==> src/rtl/fls_ctrl_if.sv <==
// fls_ctrl_if -- bundles the run request, datapath control and term
// output signals of the sequence controller.
//
// Signals:
//   start, seed0, seed1, count : run request from the requester
//   busy, done, ovf            : run status back to the requester
//   fls_rst, fls_en, fls_d     : control/load towards the sequence datapath
//   fls_f                      : registered datapath output
//   out_valid, out_data        : term offered to the consumer
//   out_ready                  : consumer accepts the offered term
//
// Modports:
//   slave  : the controller (fls_ctrl)
//   master : the environment (requester, datapath and consumer)
interface fls_ctrl_if #(
    parameter int W  = 7,
    parameter int CW = 4
);
    logic          start;
    logic [W-1:0]  seed0;
    logic [W-1:0]  seed1;
    logic [CW-1:0] count;
    logic          busy;
    logic          fls_rst;
    logic          fls_en;
    logic [W-1:0]  fls_d;
    logic [W-1:0]  fls_f;
    logic          out_valid;
    logic          out_ready;
    logic [W-1:0]  out_data;
    logic          done;
    logic          ovf;

    modport slave (
        input  start, seed0, seed1, count, fls_f, out_ready,
        output busy, fls_rst, fls_en, fls_d, out_valid, out_data, done, ovf
    );

    modport master (
        output start, seed0, seed1, count, fls_f, out_ready,
        input  busy, fls_rst, fls_en, fls_d, out_valid, out_data, done, ovf
    );
endinterface

==> src/rtl/fls_ctrl.sv <==
// fls_ctrl -- controller that drives an external Fibonacci-like sequence
// datapath and streams the resulting terms through a valid/ready port.
//
// A run is requested with start; seed0, seed1 and count are latched at that
// moment. The datapath is reset, then stepped once per term: the first two
// steps load the seeds, later steps let the datapath add its last two values.
// Each term is offered on out_data/out_valid until accepted. done pulses for
// one cycle at the end of every run.
//
// Ports:
//   clk  : clock, all state on the rising edge
//   rst  : synchronous active-high reset
//   bus  : fls_ctrl_if.slave (request, datapath control, term output)
//
// Parameters:
//   W  : width of seeds, datapath and terms
//   CW : width of the term count
//
// Build option:
//   FLS_CTRL_OVF_EN -- when defined, a 3rd-or-later term that is smaller than
//   the previously emitted term is treated as a wrap: the term is not offered,
//   ovf is set (sticky until the next accepted start) and the run ends.
//   When undefined, ovf is tied to 0 and terms wrap modulo 2^W.
module fls_ctrl #(
    parameter int W  = 7,
    parameter int CW = 4
) (
    input  logic      clk,
    input  logic      rst,
    fls_ctrl_if.slave bus
);

    typedef enum logic [2:0] {
        IDLE,
        RSTDP,
        ISSUE,
        CAP,
        DONE
    } state_t;

    state_t        state_q, state_d;
    logic [W-1:0]  seed0_q, seed0_d;
    logic [W-1:0]  seed1_q, seed1_d;
    logic [CW-1:0] rem_q, rem_d;     // terms still to be emitted
    logic [1:0]    iss_q, iss_d;     // steps issued so far, saturating at 3
    logic          busy_q, busy_d;
    logic          fls_rst_q, fls_rst_d;
    logic          fls_en_q, fls_en_d;
    logic [W-1:0]  fls_d_q, fls_d_d;
    logic          cap_q, cap_d;     // a term is pending in CAP
    logic          done_q, done_d;
    logic          ovf_hit;
    logic          vld;
    logic          hs;
`ifdef FLS_CTRL_OVF_EN
    logic          ovf_q, ovf_d;
    logic [W-1:0]  prev_q, prev_d;   // last term accepted by the consumer
`endif

    // Load value for the next datapath step: seeds on the first two steps,
    // zero afterwards (the datapath ignores fls_d once it is accumulating).
    function automatic logic [W-1:0] issue_data(input logic [1:0] idx,
                                                input logic [W-1:0] s0,
                                                input logic [W-1:0] s1);
        logic [W-1:0] r;
        case (idx)
            2'd0:    r = s0;
            2'd1:    r = s1;
            default: r = '0;
        endcase
        return r;
    endfunction

`ifdef FLS_CTRL_OVF_EN
    // iss_q == 3 in CAP means the pending term is the 3rd or later one.
    assign ovf_hit = cap_q && (iss_q == 2'd3) && (bus.fls_f < prev_q);
`else
    assign ovf_hit = 1'b0;
`endif

    // A wrapped term is never offered, so valid is qualified combinationally
    // with the wrap test on the freshly captured datapath value.
    assign vld = cap_q & ~ovf_hit;
    assign hs  = vld & bus.out_ready;

    always_comb begin
        state_d   = state_q;
        seed0_d   = seed0_q;
        seed1_d   = seed1_q;
        rem_d     = rem_q;
        iss_d     = iss_q;
        busy_d    = busy_q;
        fls_rst_d = 1'b0;
        fls_en_d  = 1'b0;
        fls_d_d   = '0;
        cap_d     = 1'b0;
        done_d    = 1'b0;
`ifdef FLS_CTRL_OVF_EN
        ovf_d     = ovf_q;
        prev_d    = prev_q;
`endif

        // Outputs are registered: each branch sets the values that belong
        // to the state being entered.
        case (state_q)
            IDLE: begin
                if (bus.start) begin
                    seed0_d   = bus.seed0;
                    seed1_d   = bus.seed1;
                    rem_d     = bus.count;
                    iss_d     = 2'd0;
                    busy_d    = 1'b1;
`ifdef FLS_CTRL_OVF_EN
                    ovf_d     = 1'b0;
`endif
                    fls_rst_d = 1'b1;
                    state_d   = RSTDP;
                end
            end

            RSTDP: begin
                if (rem_q != '0) begin
                    fls_en_d = 1'b1;
                    fls_d_d  = issue_data(iss_q, seed0_q, seed1_q);
                    state_d  = ISSUE;
                end else begin
                    done_d  = 1'b1;
                    busy_d  = 1'b0;
                    state_d = DONE;
                end
            end

            ISSUE: begin
                iss_d   = (iss_q == 2'd3) ? 2'd3 : iss_q + 2'd1;
                cap_d   = 1'b1;
                state_d = CAP;
            end

            CAP: begin
                if (ovf_hit) begin
`ifdef FLS_CTRL_OVF_EN
                    ovf_d   = 1'b1;
`endif
                    done_d  = 1'b1;
                    busy_d  = 1'b0;
                    state_d = DONE;
                end else if (hs) begin
                    rem_d  = rem_q - CW'(1);
`ifdef FLS_CTRL_OVF_EN
                    prev_d = bus.fls_f;
`endif
                    if (rem_q == CW'(1)) begin
                        done_d  = 1'b1;
                        busy_d  = 1'b0;
                        state_d = DONE;
                    end else begin
                        fls_en_d = 1'b1;
                        fls_d_d  = issue_data(iss_q, seed0_q, seed1_q);
                        state_d  = ISSUE;
                    end
                end else begin
                    // Stalled: keep offering the same term, datapath frozen.
                    cap_d = 1'b1;
                end
            end

            DONE: begin
                state_d = IDLE;
            end

            default: begin
                busy_d  = 1'b0;
                state_d = IDLE;
            end
        endcase
    end

    always_ff @(posedge clk) begin
        if (rst) begin
            state_q   <= IDLE;
            seed0_q   <= '0;
            seed1_q   <= '0;
            rem_q     <= '0;
            iss_q     <= 2'd0;
            busy_q    <= 1'b0;
            // Hold the datapath in reset while the controller is reset.
            fls_rst_q <= 1'b1;
            fls_en_q  <= 1'b0;
            fls_d_q   <= '0;
            cap_q     <= 1'b0;
            done_q    <= 1'b0;
`ifdef FLS_CTRL_OVF_EN
            ovf_q     <= 1'b0;
            prev_q    <= '0;
`endif
        end else begin
            state_q   <= state_d;
            seed0_q   <= seed0_d;
            seed1_q   <= seed1_d;
            rem_q     <= rem_d;
            iss_q     <= iss_d;
            busy_q    <= busy_d;
            fls_rst_q <= fls_rst_d;
            fls_en_q  <= fls_en_d;
            fls_d_q   <= fls_d_d;
            cap_q     <= cap_d;
            done_q    <= done_d;
`ifdef FLS_CTRL_OVF_EN
            ovf_q     <= ovf_d;
            prev_q    <= prev_d;
`endif
        end
    end

    assign bus.busy      = busy_q;
    assign bus.fls_rst   = fls_rst_q;
    assign bus.fls_en    = fls_en_q;
    assign bus.fls_d     = fls_d_q;
    assign bus.out_valid = vld;
    // fls_f is frozen while stalled in CAP, so out_data holds steady.
    assign bus.out_data  = vld ? bus.fls_f : '0;
    assign bus.done      = done_q;
`ifdef FLS_CTRL_OVF_EN
    assign bus.ovf       = ovf_q;
`else
    assign bus.ovf       = 1'b0;
`endif

endmodule

==> src/flat_wrapper.sv <==
// flat-port wrapper written by rule: the top's interface ports become plain ports
module fls_ctrl_flat 
#(
    parameter int W  = 7,
    parameter int CW = 4
)
  (clk, rst, bus_start, bus_seed0, bus_seed1, bus_count, bus_fls_f, bus_out_ready, bus_busy, bus_fls_rst, bus_fls_en, bus_fls_d, bus_out_valid, bus_out_data, bus_done, bus_ovf);
  fls_ctrl_if #(.W(W), .CW(CW)) bus_i ();
  input  logic clk;
  input  logic rst;
  input wire logic [$bits(bus_i.start)-1:0] bus_start;
  input wire logic [$bits(bus_i.seed0)-1:0] bus_seed0;
  input wire logic [$bits(bus_i.seed1)-1:0] bus_seed1;
  input wire logic [$bits(bus_i.count)-1:0] bus_count;
  input wire logic [$bits(bus_i.fls_f)-1:0] bus_fls_f;
  input wire logic [$bits(bus_i.out_ready)-1:0] bus_out_ready;
  output wire logic [$bits(bus_i.busy)-1:0] bus_busy;
  output wire logic [$bits(bus_i.fls_rst)-1:0] bus_fls_rst;
  output wire logic [$bits(bus_i.fls_en)-1:0] bus_fls_en;
  output wire logic [$bits(bus_i.fls_d)-1:0] bus_fls_d;
  output wire logic [$bits(bus_i.out_valid)-1:0] bus_out_valid;
  output wire logic [$bits(bus_i.out_data)-1:0] bus_out_data;
  output wire logic [$bits(bus_i.done)-1:0] bus_done;
  output wire logic [$bits(bus_i.ovf)-1:0] bus_ovf;
  assign bus_i.start = bus_start;
  assign bus_i.seed0 = bus_seed0;
  assign bus_i.seed1 = bus_seed1;
  assign bus_i.count = bus_count;
  assign bus_i.fls_f = bus_fls_f;
  assign bus_i.out_ready = bus_out_ready;
  assign bus_busy = bus_i.busy;
  assign bus_fls_rst = bus_i.fls_rst;
  assign bus_fls_en = bus_i.fls_en;
  assign bus_fls_d = bus_i.fls_d;
  assign bus_out_valid = bus_i.out_valid;
  assign bus_out_data = bus_i.out_data;
  assign bus_done = bus_i.done;
  assign bus_ovf = bus_i.ovf;
  fls_ctrl #(.W(W), .CW(CW)) u_core (.clk(clk), .rst(rst), .bus(bus_i));
endmodule
==> config.mk <==
export PLATFORM = ihp-sg13g2
export DESIGN_NAME = fls_ctrl_flat
export DESIGN_NICKNAME = d
export VERILOG_FILES = /design/src/rtl/fls_ctrl_if.sv /design/src/rtl/fls_ctrl.sv /design/src/flat_wrapper.sv
export SDC_FILE = /design/constraint.sdc
export NUM_CORES = 1
export LEC_CHECK = 0
export ABC_CLOCK_PERIOD_IN_PS = 2000
export BUFFER_PORTS_ARGS = -buffer_cell sg13g2_buf_2
export CELL_PAD_IN_SITES_DETAIL_PLACEMENT = 1
export CELL_PAD_IN_SITES_GLOBAL_PLACEMENT = 1
export CORE_ASPECT_RATIO = 1.5
export CORE_MARGIN = 20
export CORE_UTILIZATION = 45
export DETAILED_ROUTE_END_ITERATION = 10
export GPL_ROUTABILITY_DRIVEN = 0
export PLACE_DENSITY = 0.87
export REMOVE_ABC_BUFFERS = 1
export SLEW_MARGIN = 20
export SYNTH_ARGS = -nofsm -noshare
export SYNTH_HDL_FRONTEND = slang
export SYNTH_SLANG_ARGS = --single-unit
==> constraint.sdc <==
create_clock -name clk -period 2 [get_ports clk]
set_clock_uncertainty 0.1 [all_clocks]
set_input_delay 0.4 -clock clk [delete_from_list [all_inputs] [get_ports clk]]
set_output_delay 0.4 -clock clk [all_outputs]
set_load 0.05 [all_outputs]
# Yosys cells after proc, flatten, opt, wreduce, memory -nomap -nowiden
# Index checks and enable logic that the tools add are counted.
[totals]
regBits = 35
inputBits = 29
out_inout_bits = 20
wordCells = 71
[classes]
addsub = 2
eq_ne = 11
muxes = 34
bitwise = 2
n_reduce_logical = 11
[op_table]
columns = ["op", "count"]
rows = [
  ["7-bit 2-to-1 mux", 4],
  ["7-bit one-hot mux with 2 select lines", 2],
  ["1-bit 2-to-1 mux", 13],
  ["3-bit 2-to-1 mux", 4],
  ["3-bit one-hot mux with 4 select lines", 1],
  ["4-bit 2-to-1 mux", 2],
  ["4-bit one-hot mux with 2 select lines", 1],
  ["3-bit by 2-bit == test with 1-bit output (second input constant)", 2],
  ["1-bit one-hot mux with 2 select lines", 3],
  ["2-bit AND reduction", 3],
  ["5-bit AND reduction", 1],
  ["4-bit by 1-bit == test with 1-bit output (second input constant)", 1],
  ["2-bit 2-to-1 mux", 2],
  ["2-bit by 1-bit != test with 1-bit output (second input constant)", 2],
  ["2-bit != test (second input constant)", 2],
  ["1-bit one-hot mux with 4 select lines", 1],
  ["2-bit one-hot mux with 2 select lines", 1],
  ["2-bit nonzero test", 2],
  ["4-bit nonzero test", 1],
  ["4-bit by 1-bit subtractor with 4-bit output (second input constant)", 1],
  ["3-bit by 1-bit == test with 1-bit output (second input constant)", 1],
  ["3-bit == test (second input constant)", 1],
  ["3-bit zero test", 1],
  ["3-bit AND reduction", 1],
  ["other kinds (7)", 7],
]

# Logic depth before layout (Yosys ltp)
# Gate-level depths: netlist of the first run.
[depth]
depth_word = 5
ltp_mapped = 7
ltp_nobuf = 4

# Worst setup path before layout of the first run
# Ideal clock, no wire load.
[synth_path]
path_type = "reg2out"
startpoint = "register u_core.cap_q"
endpoint = "output port bus_out_data[0]"
arrival_ps = 707
required_time_ps = 1500
slack_ps = 793
path_stages_with_launch = 3
n_path_buf = 1
cell_sequence = "dfrbpq_1 > buf_2 > and2_1"
[synth_between]
elab_chain_cells = 1
[synth_rtl]
columns = ["element", "line", "rtl"]
rows = [
  ["start, declared", "fls_ctrl.sv:50", "logic cap_q, cap_d;"],
  ["start signal, assigned", "fls_ctrl.sv:206", "cap_q <= cap_d;"],
  ["7-bit 2-to-1 mux", "fls_ctrl.sv:221", "assign bus.out_data = vld ? bus.fls_f : '0;"],
  ["end, declared", "flat_wrapper.sv:22", "output wire logic [$bits(bus_i.out_data)-1:0] bus_out_data;"],
]
# Every way passes these cells.

# Worst setup path after layout of the first run
[layout_path]
startpoint = "register u_core.state_q[1]"
endpoint = "register u_core.rem_q[3]"
[layout_between]
elab_chain_cells = 3
elab_cells_between_ends = 7
cone_classes = "3 x eq/ne; 1 x mux; 3 x reduce/logical"
[layout_rtl]
columns = ["element", "line", "rtl"]
rows = [
  ["start, declared", "fls_ctrl.sv:41", "state_t state_q, state_d;"],
  ["start signal, assigned", "fls_ctrl.sv:197", "state_q <= state_d;"],
  ["3-bit by 2-bit == test with 1-bit output or 3-bit zero test (tied branches)", "fls_ctrl.sv:105", "case (state_q)"],
  ["2-bit by 1-bit != test with 1-bit output (no source line), or another cell as far along", "--", ""],
  ["3-bit AND reduction (no source line)", "--", ""],
  ["end signal, assigned", "fls_ctrl.sv:200", "rem_q <= rem_d;"],
  ["end, declared", "fls_ctrl.sv:44", "logic [CW-1:0] rem_q, rem_d;"],
]
# Several ways; a longest one is shown, not always the timed one.
# A chain may end at the register's enable or synchronous reset.

==> metrics.csv, run 1 <==
metric,value,unit
status,completed,
p_sw,0.3317,mW
mostFrequentLayoutCells,"buf_2, nand2_1, dfrbpq_1, tiehi, a21oi_1",
cts_hold_buf,0,
ys_ff_latch,35,
via_per_inst,5.024,
tap_cells,0,
slew_headroom,85.51,%
path_clk_slew,0.04,ns
pwr-share-seq,64.8,%
grt_max_degree,9,
area_growth,24.25,%
drtAntennaViolNets,0,
r2r-start,u_core.state_q[1],
die_h,142.7,um
diodes,0,
setup_tns,0,ns
clock_path_buffers,2,
ys_warn_count,1,
first_iter_violations,60,
drc,0,
synth_xor_xnor_area_share,0,%
root_buffer,buf_4,
pwr-share-clk,21.4,%
holdPathEnd,u_core.seed0_q[0],
maxCapViolations,0,
start_util,47.24,%
internal-power,1.269,mW
grt_pass1_wl,9.684,mm
ir_worst_vdd,4.364,mV
final_common_cell,buf_2,
final_core_util,58.69,%
wire_per_inst,21.54,um
cp-start-kind,register,
r2r_end,u_core.rem_q[3],
first_global_vias,1523,
min-delay-start,u_core.seed0_q[0],
synth-simple-area-share,26.15,%
pre_cts_slack,0.6263,ns
cpLargestDelayFamily,simple AND/OR/NAND/NOR gates,
crit_path_cell_trace,"buf_1, nand3b_1, mux2_1, nand4_1, o21ai_1",
drv_fanout,0,
cp_num_buf_inv,1,
critical_path_arrival,1.37,ns
synth_mux_area_share,2.294,%
rsz0062_at_grt,false,
boundaryPins,49,
cts_made_buffers,9,
tightest_slew,0.3633,ns
finalSetupViolCount,0,
finalMaxSlewViolations,0,
hold_viol,0,
synth.distinct_cells,26,
dieArea,15480,um2
power_density,407.2,nW/um2
total_power,1.601,mW
grt_antenna_before_repair,0,
track_usage,5.929,%
placed_area,3774,um2
yosysSeqAreaShare,54.19,%
min_path_type,register to register,
h-tree-depth,3,
core,6699,um2
avgSynthCellArea,16.06,um2
vias,1457,
power.leakage,156.0,nW
rows,26,
swShare,20.72,%
end_kind,register,
routed_wl,6.247,mm
insertion_delay,0.22,ns
required,2.00,ns
critPathKind,register to register,
finalCritPeriodShare,68.34,%
cts_setup_buffers,0,
fin_crit,1.367,ns
combPwrFrac,13.8,%
holdPathStages,2,
crit_slowest_cell,nand3b_1,
setup_ws,0.6333,ns
regToRegSetupSlack,0.63,ns
final_cell_area,3932,um2
firstDrtPassIters,4,
r2r_cells,5,
fmax,731.7,MHz
grt_overflow,0,
dp.final_hpwl,5.028,mm
die_x,108.5,um
io_buffers,47,
layout-drive-gt1-share,20.69,%
cpPeakStageDelay,0.33,ns
worstPathMaxFanout,8,
synth-compound-area-share,11.53,%
clock-sinks,35,
netlist_instances,197,
synth_comb_area_leader,simple AND/OR/NAND/NOR gates,
nets,316,
cts_tree,done,
netlist_area,3164,um2
cts.repair.resized,0,
-- cell type report --
class	instances	area [um2]
fill	494	2767
clock inverter	5	27.22
multi-input combinational	142	1265
inverter	5	27.22
timing repair buffer	58	506.2
clock buffer	9	130.6
sequential	35	1715
tie	36	261.3
-- logic make-up after synthesis --
| logic type | after synthesis |
|---|---|
| other | 2 |
| DFF | 35 |
| AOI/OAI and AO/OA | 39 |
| muxes | 4 |
| and+or+nand+nor | 99 |
| buffers and inverters | 18 |
-- routing by layer --
metal,vias up,global-route usage (%),routed length (um)
Metal1,823,-,-
Metal3,20,8.027,2481
Metal4,2,0,79
Metal2,612,17.15,3662
Metal5,-,0,23
-- through the flow --
step,std cells,hold WS (ns)
5_1_grt,290,0.2180
3_5_place_dp,276,0.1889
6_report,290,0.1956
4_1_cts,290,0.2002
3_3_place_gp,276,0.1842
2_1_floorplan,218,0.1690
-- tightest hold or removal path, delay by kind of cell, from the launching register on --
kind	cells	cell delay (ns)
flops	1	0.18
compound gates	1	0.05
simple gates	1	0.03
-- power by group through the flow --
stage	Sequential (mW)	Clock, mW	Combinational, mW
global placement	1.05	0	0.217
detailed placement	1.05	0	0.221
finish	1.04	0.343	0.221
CTS	1.04	0.359	0.223
floorplan	1.07	0	0.123
global route	1.04	0.385	0.246
-- cells in the mapped netlist (all sizes together) --
| cell type | count | share of area, % |
|---|---|---|
| nand2 | 37 | 8.5 |
| dfrbpq | 35 | 54 |
| a21oi | 27 | 7.7 |
| nor2 | 22 | 5.2 |
| buf | 13 | 4.5 |
| nor2b | 10 | 2.9 |
| o21ai | 10 | 2.9 |
| and2 | 8 | 2.3 |
| inv | 5 | 0.86 |
| nand4 | 5 | 1.7 |
| nor3 | 5 | 1.4 |
| mux2 | 4 | 2.3 |
| nand2b | 3 | 0.86 |
| nand3 | 3 | 0.86 |
| or2 | 3 | 0.97 |
| a221oi | 2 | 0.92 |
| and3 | 1 | 0.40 |
| nand3b | 1 | 0.40 |
| nor4 | 1 | 0.69 |
| tiehi | 1 | 0.23 |
| tielo | 1 | 0.23 |
-- state kept, by name, indices dropped and copies added (netlist names) --
name	cells
u_core.iss_q	2
u_core.bus.fls_rst	1
u_core.seed1_q	7
u_core.bus.fls_d	7
u_core.seed0_q	7
u_core.bus.done	1
u_core.rem_q	4
u_core.cap_q	1
u_core.bus.fls_en	1
u_core.state_q	3
u_core.bus.busy	1
-- worst max path at each step --
stage                           start           endpoint  cells after the start
finish              u_core.state_q[1]    u_core.rem_q[3]                      5
global route        u_core.state_q[1]    u_core.rem_q[0]                      5
CTS                      u_core.cap_q    bus_out_data[3]                      3
detailed placement          bus_start  u_core.seed0_q[4]                      6
global placement            bus_start  u_core.seed1_q[0]                      6
floorplan                u_core.cap_q    bus_out_data[0]                      1
Power figures use the tool's default switching activity.
==> inputs of run 2 (changes only) <==
- ABC_AREA: not set -> 1
- ABC_CLOCK_PERIOD_IN_PS: 2000 -> 1300
- CORE_UTILIZATION: 45 -> 41
- PLACE_DENSITY: 0.87 -> 0.81
- clock period: 2 -> 1.3 ns (I/O delays scaled with it)
==> metrics.csv, run 2 <==
metric,value,unit
clock-sinks,35,
drc,0,
swShare,29.22,%
final_common_cell,buf_2,
yosysMostFrequentCell,dfrbpq_1,
wire_per_inst,20.96,um
avgSynthCellArea,15.64,um2
h-tree-depth,3,
pwr-share-seq,55.7,%
maxCapViolations,0,
worstPathMaxFanout,5,
cp-startpoint,u_core.state_q[0],
total_power,3.438,mW
vias,1415,
use_metal2,16.50,%
ys_ff_latch,35,
use_metal4,0,%
setup_tns,0,ns
critical_path_arrival,1.20,ns
required,1.31,ns
grt_use_metal3,7.674,%
area_growth,26.30,%
synth.distinct_cells,22,
finalMaxSlewViolations,0,
synth_area_leaders,"dfrbpq_1, a21oi_1, o21ai_1, inv_1, nand2_1",
die_h,146.7,um
mostFrequentLayoutCells,"buf_2, inv_1, dfrbpq_1, tiehi, a21oi_1",
io_buffers,47,
power.leakage,188.6,nW
grt.busiest_layer,Metal2,
slew_headroom,85.79,%
rsz0062_at_grt,false,
start_util,43.21,%
status,completed,
tightest_slew,0.3563,ns
first_global_vias,1578,
synth-compound-area-share,15.79,%
grt_antenna_before_repair,0,
fmax,843.2,MHz
boundaryPins,49,
drv_fanout,0,
synth_comb_area_leader,simple AND/OR/NAND/NOR gates,
pwr-share-clk,15.3,%
drtAntennaViolNets,0,
fin_crit,1.186,ns
layout-drive-gt1-share,24.16,%
cts_tree,done,
clock_path_buffers,2,
diodes,0,
hold_slack,0.09738,ns
end_kind,register,
internal-power,2.433,mW
critPathKind,register to register,
r2r-start,u_core.state_q[0],
finalCritPeriodShare,91.22,%
power_density,874.7,nW/um2
root_buffer,buf_4,
rows,27,
path_clk_slew,0.04,ns
synth_commonest_cells,"dfrbpq_1, inv_1, a21oi_1",
yosysSeqAreaShare,55.11,%
firstDrtPassIters,4,
synth-simple-area-share,18.60,%
final_core_util,54.57,%
nets,324,
grt_overflow,0,
dieArea,16300,um2
hold_viol,0,
netlist_instances,199,
grt_pass1_wl,10.07,mm
finalSetupViolCount,0,
netlist.area_leader.share,55.11,%
p_sw,1.005,mW
dp.final_hpwl,5.021,mm
routed_wl,6.247,mm
synth_xor_xnor_area_share,0.9330,%
netlist_area,3112,um2
ys_warn_count,1,
combPwrFrac,29.0,%
ir_worst_vdd,4.107,mV
min_path_type,input pin to register,
core,7201,um2
cp-start-kind,register,
via_per_inst,4.748,
track_usage,5.758,%
min-delay-start,bus_seed1[4],
die_x,111.1,um
tap_cells,0,
first_iter_violations,60,
yosysTopAreaCell,dfrbpq_1,
grt_max_degree,9,
insertion_delay,0.22,ns
synth_mux_area_share,0,%
synthFlopType,dfrbpq_1,
cts_made_buffers,9,
==> run 2: layout make-up <==
| class | count | area (um2) |
|---|---|---|
| clock buffer | 9 | 130.6 |
| clock inverter | 5 | 27.22 |
| fill | 538 | 3271 |
| inverter | 33 | 190.5 |
| multi-input combinational | 123 | 1100 |
| sequential | 35 | 1715 |
| tie | 36 | 261.3 |
| timing repair buffer | 57 | 506.2 |
==> run 2: path summary, 6_finish.rpt <==
kind | endpoint | slack, ns | cells past startpoint
worst max-delay path | u_core.iss_q[1] | 0.11 | 7
worst min-delay path | u_core.seed1_q[4] | 0.1 | 3
worst max register to register | u_core.iss_q[1] | 0.11 | 7
worst min register to register | u_core.iss_q[0] | 0.21 | 2
==> run 2: cell families after synthesis <==
family	after synthesis
compound gates	52
xor+xnor	2
simple gates	69
buf+inv	39
flops	35
other cells	2
==> run 2: per-layer routing <==
layer	wire length [um]	vias up	part of all wire (%)
Metal4	85	0	1.4
Metal5	0	-	0
Metal1	-	824	-
Metal3	2230	15	36
Metal2	3931	576	63
==> run 2: power by group through the flow <==
stage / clock [mW] / sequential, mW / combinational (mW)
floorplan: 0 / 1.97 / 0.660
global placement: 0 / 1.93 / 0.964
detailed placement: 0 / 1.93 / 0.994
CTS: 0.539 / 1.92 / 1.00
global route: 0.586 / 1.94 / 1.12
finish: 0.527 / 1.91 / 0.995
==> run 2: worst max-delay path, stage by stage, from the launching register on <==
cell and delay, ns:
dfrbpq_1 0.23, nor2_1 0.15, nand2_2 0.13, nor2_2 0.13, buf_1 0.15, nor2_2 0.07
a22oi_1 0.08, nor2_1 0.04
==> run 2: per-stage QoR <==
step | area [um2] | std cells | setup slack, ns
after floorplan | 3266 | 227 | 0.09601
after global placement | 3769 | 284 | 0.09365
after detailed placement | 3769 | 284 | 0.08691
after CTS | 3926 | 298 | 0.07054
after global routing | 3930 | 298 | 0.003400
final | 3930 | 298 | 0.1141
==> run 2: timing repair <==
| action | 4_1_cts | 5_1_grt |
|---|---|---|
| setup endpoints to repair | 0 | 6 |
| setup buffers | 0 | 0 |
| gates resized for setup | 0 | 2 |
| hold buffers | 0 | 0 |
==> inputs of run 3 (changes only) <==
- CORE_UTILIZATION: 41 -> 40
- PLACE_DENSITY: 0.81 -> 0.79
==> metrics.csv, run 3 (synthesis results as in run 2) <==
metric,value,unit
status,completed,
tightest_slew,0.4102,ns
cts_tree,done,
drc,0,
use_metal4,0,%
mostFrequentLayoutCells,"buf_2, inv_1, dfrbpq_1, tiehi, a21oi_1",
start_util,42.63,%
critPathKind,register to primary output,
use_metal2,16.24,%
first_global_vias,1505,
first_iter_violations,49,
min_path_type,input pin to register,
end_kind,primary output,
cpPeakStageDelay,0.19,ns
critical_path_arrival,0.82,ns
track_usage,5.635,%
cts_hold_buf,0,
wire_per_inst,20.89,um
finalMaxSlewViolations,0,
grt_overflow,0,
drv_fanout,0,
grt_antenna_before_repair,0,
crit_slowest_cell,dfrbpq_1,
finalSetupViolCount,0,
finalCritPeriodShare,90.87,%
diodes,0,
grt.busiest_layer,Metal2,
maxCapViolations,0,
worstPathMaxFanout,8,
tap_cells,0,
clock_path_buffers,2,
cts_made_buffers,9,
die_x,112.0,um
core,7299,um2
h-tree-depth,3,
root_buffer,buf_4,
hold_viol,0,
layout-drive-gt1-share,24.00,%
die_h,148.0,um
required,0.94,ns
power_density,874.3,nW/um2
routed_wl,6.268,mm
pre_cts_slack,0.03269,ns
cp-start-kind,register,
grt_max_degree,9,
drtAntennaViolNets,0,
clock-sinks,35,
n_fill_cell,546,
regToRegSetupSlack,0.13,ns
dp.final_hpwl,5.099,mm
insertion_delay,0.22,ns
cts.repair.resized,0,
path_clk_slew,0.04,ns
dieArea,16580,um2
slew_headroom,83.64,%
io_buffers,47,
ir_worst_vdd,5.993,mV
fin_crit,1.181,ns
grt_pass1_wl,9.871,mm
cts_setup_buffers,0,
rsz0062_at_grt,false,
via_per_inst,4.723,
area_growth,26.82,%
setup_tns,0,ns
boundaryPins,49,
regArea,1715,um2
cpLargestDelayFamily,buffers and inverters,
fmax,846.5,MHz
setup_ws,0.1187,ns
power.leakage,193.2,nW
cp_num_buf_inv,3,
multi_input_area,1103,um2
final_common_cell,buf_2,
grt_use_metal3,7.450,%
vias,1417,
nets,326,
rows,27,
crit_path_cell_trace,"buf_1, nand2_1, inv_1, buf_2",
firstDrtPassIters,4,
==> run 3: changes by cell type in the layout (fill, tap and decap cells not counted), sizes merged <==
| cell | before | now |
|---|---|---|
| buf | 66 | 68 |
==> run 3: metal layers <==
layer   wire length (um)  share of wire, %
Metal2              3932                63
Metal5                 0                 0
Metal3              2318                37
Metal4                18              0.29
==> run 3: final timing paths <==
check / startpoint / endpoint / depth (start not counted)
hold reg to reg: u_core.iss_q[0] / u_core.iss_q[0] / 2
setup reg to reg: u_core.rem_q[0] / u_core.bus.busy / 8
setup / recovery: u_core.cap_q / bus_out_data[0] / 4
hold / removal: bus_seed0[0] / u_core.seed0_q[0] / 3
==> run 3: final cells by class <==
cell class / instances / area share, %
clock buffer: 9 / 3.310
clock inverter: 5 / 0.6897
inverter: 33 / 4.828
multi-input combinational: 123 / 27.95
sequential: 35 / 43.45
tie: 36 / 6.621
timing repair buffer: 59 / 13.15
==> run 3: stage by stage <==
stage               hold WS [ns]  instances  total power [mW]  utilization [%]  instance area, um2
global route             0.07830        300             3.649            54.06                3946
global placement          0.2034        286             2.891            51.78                3779
finish                   0.09683        300             3.450            54.06                3946
floorplan                 0.1797        227             2.626                -                3266
detailed placement        0.2033        286             2.931            51.78                3779
CTS                      0.08738        300             3.464            53.94                3937
==> run 3: worst min-delay path, stage by stage <==
cell,delay [ns]
buf_2,0.06
inv_1,0.03
a21oi_1,0.04
==> run 3: power breakdown <==
group	total (mW)	switching [mW]	internal [mW]
clock	0.524	0.259	0.265
combinational	1.01	0.636	0.374
sequential	1.92	0.114	1.80
total	3.45	1.01	2.44
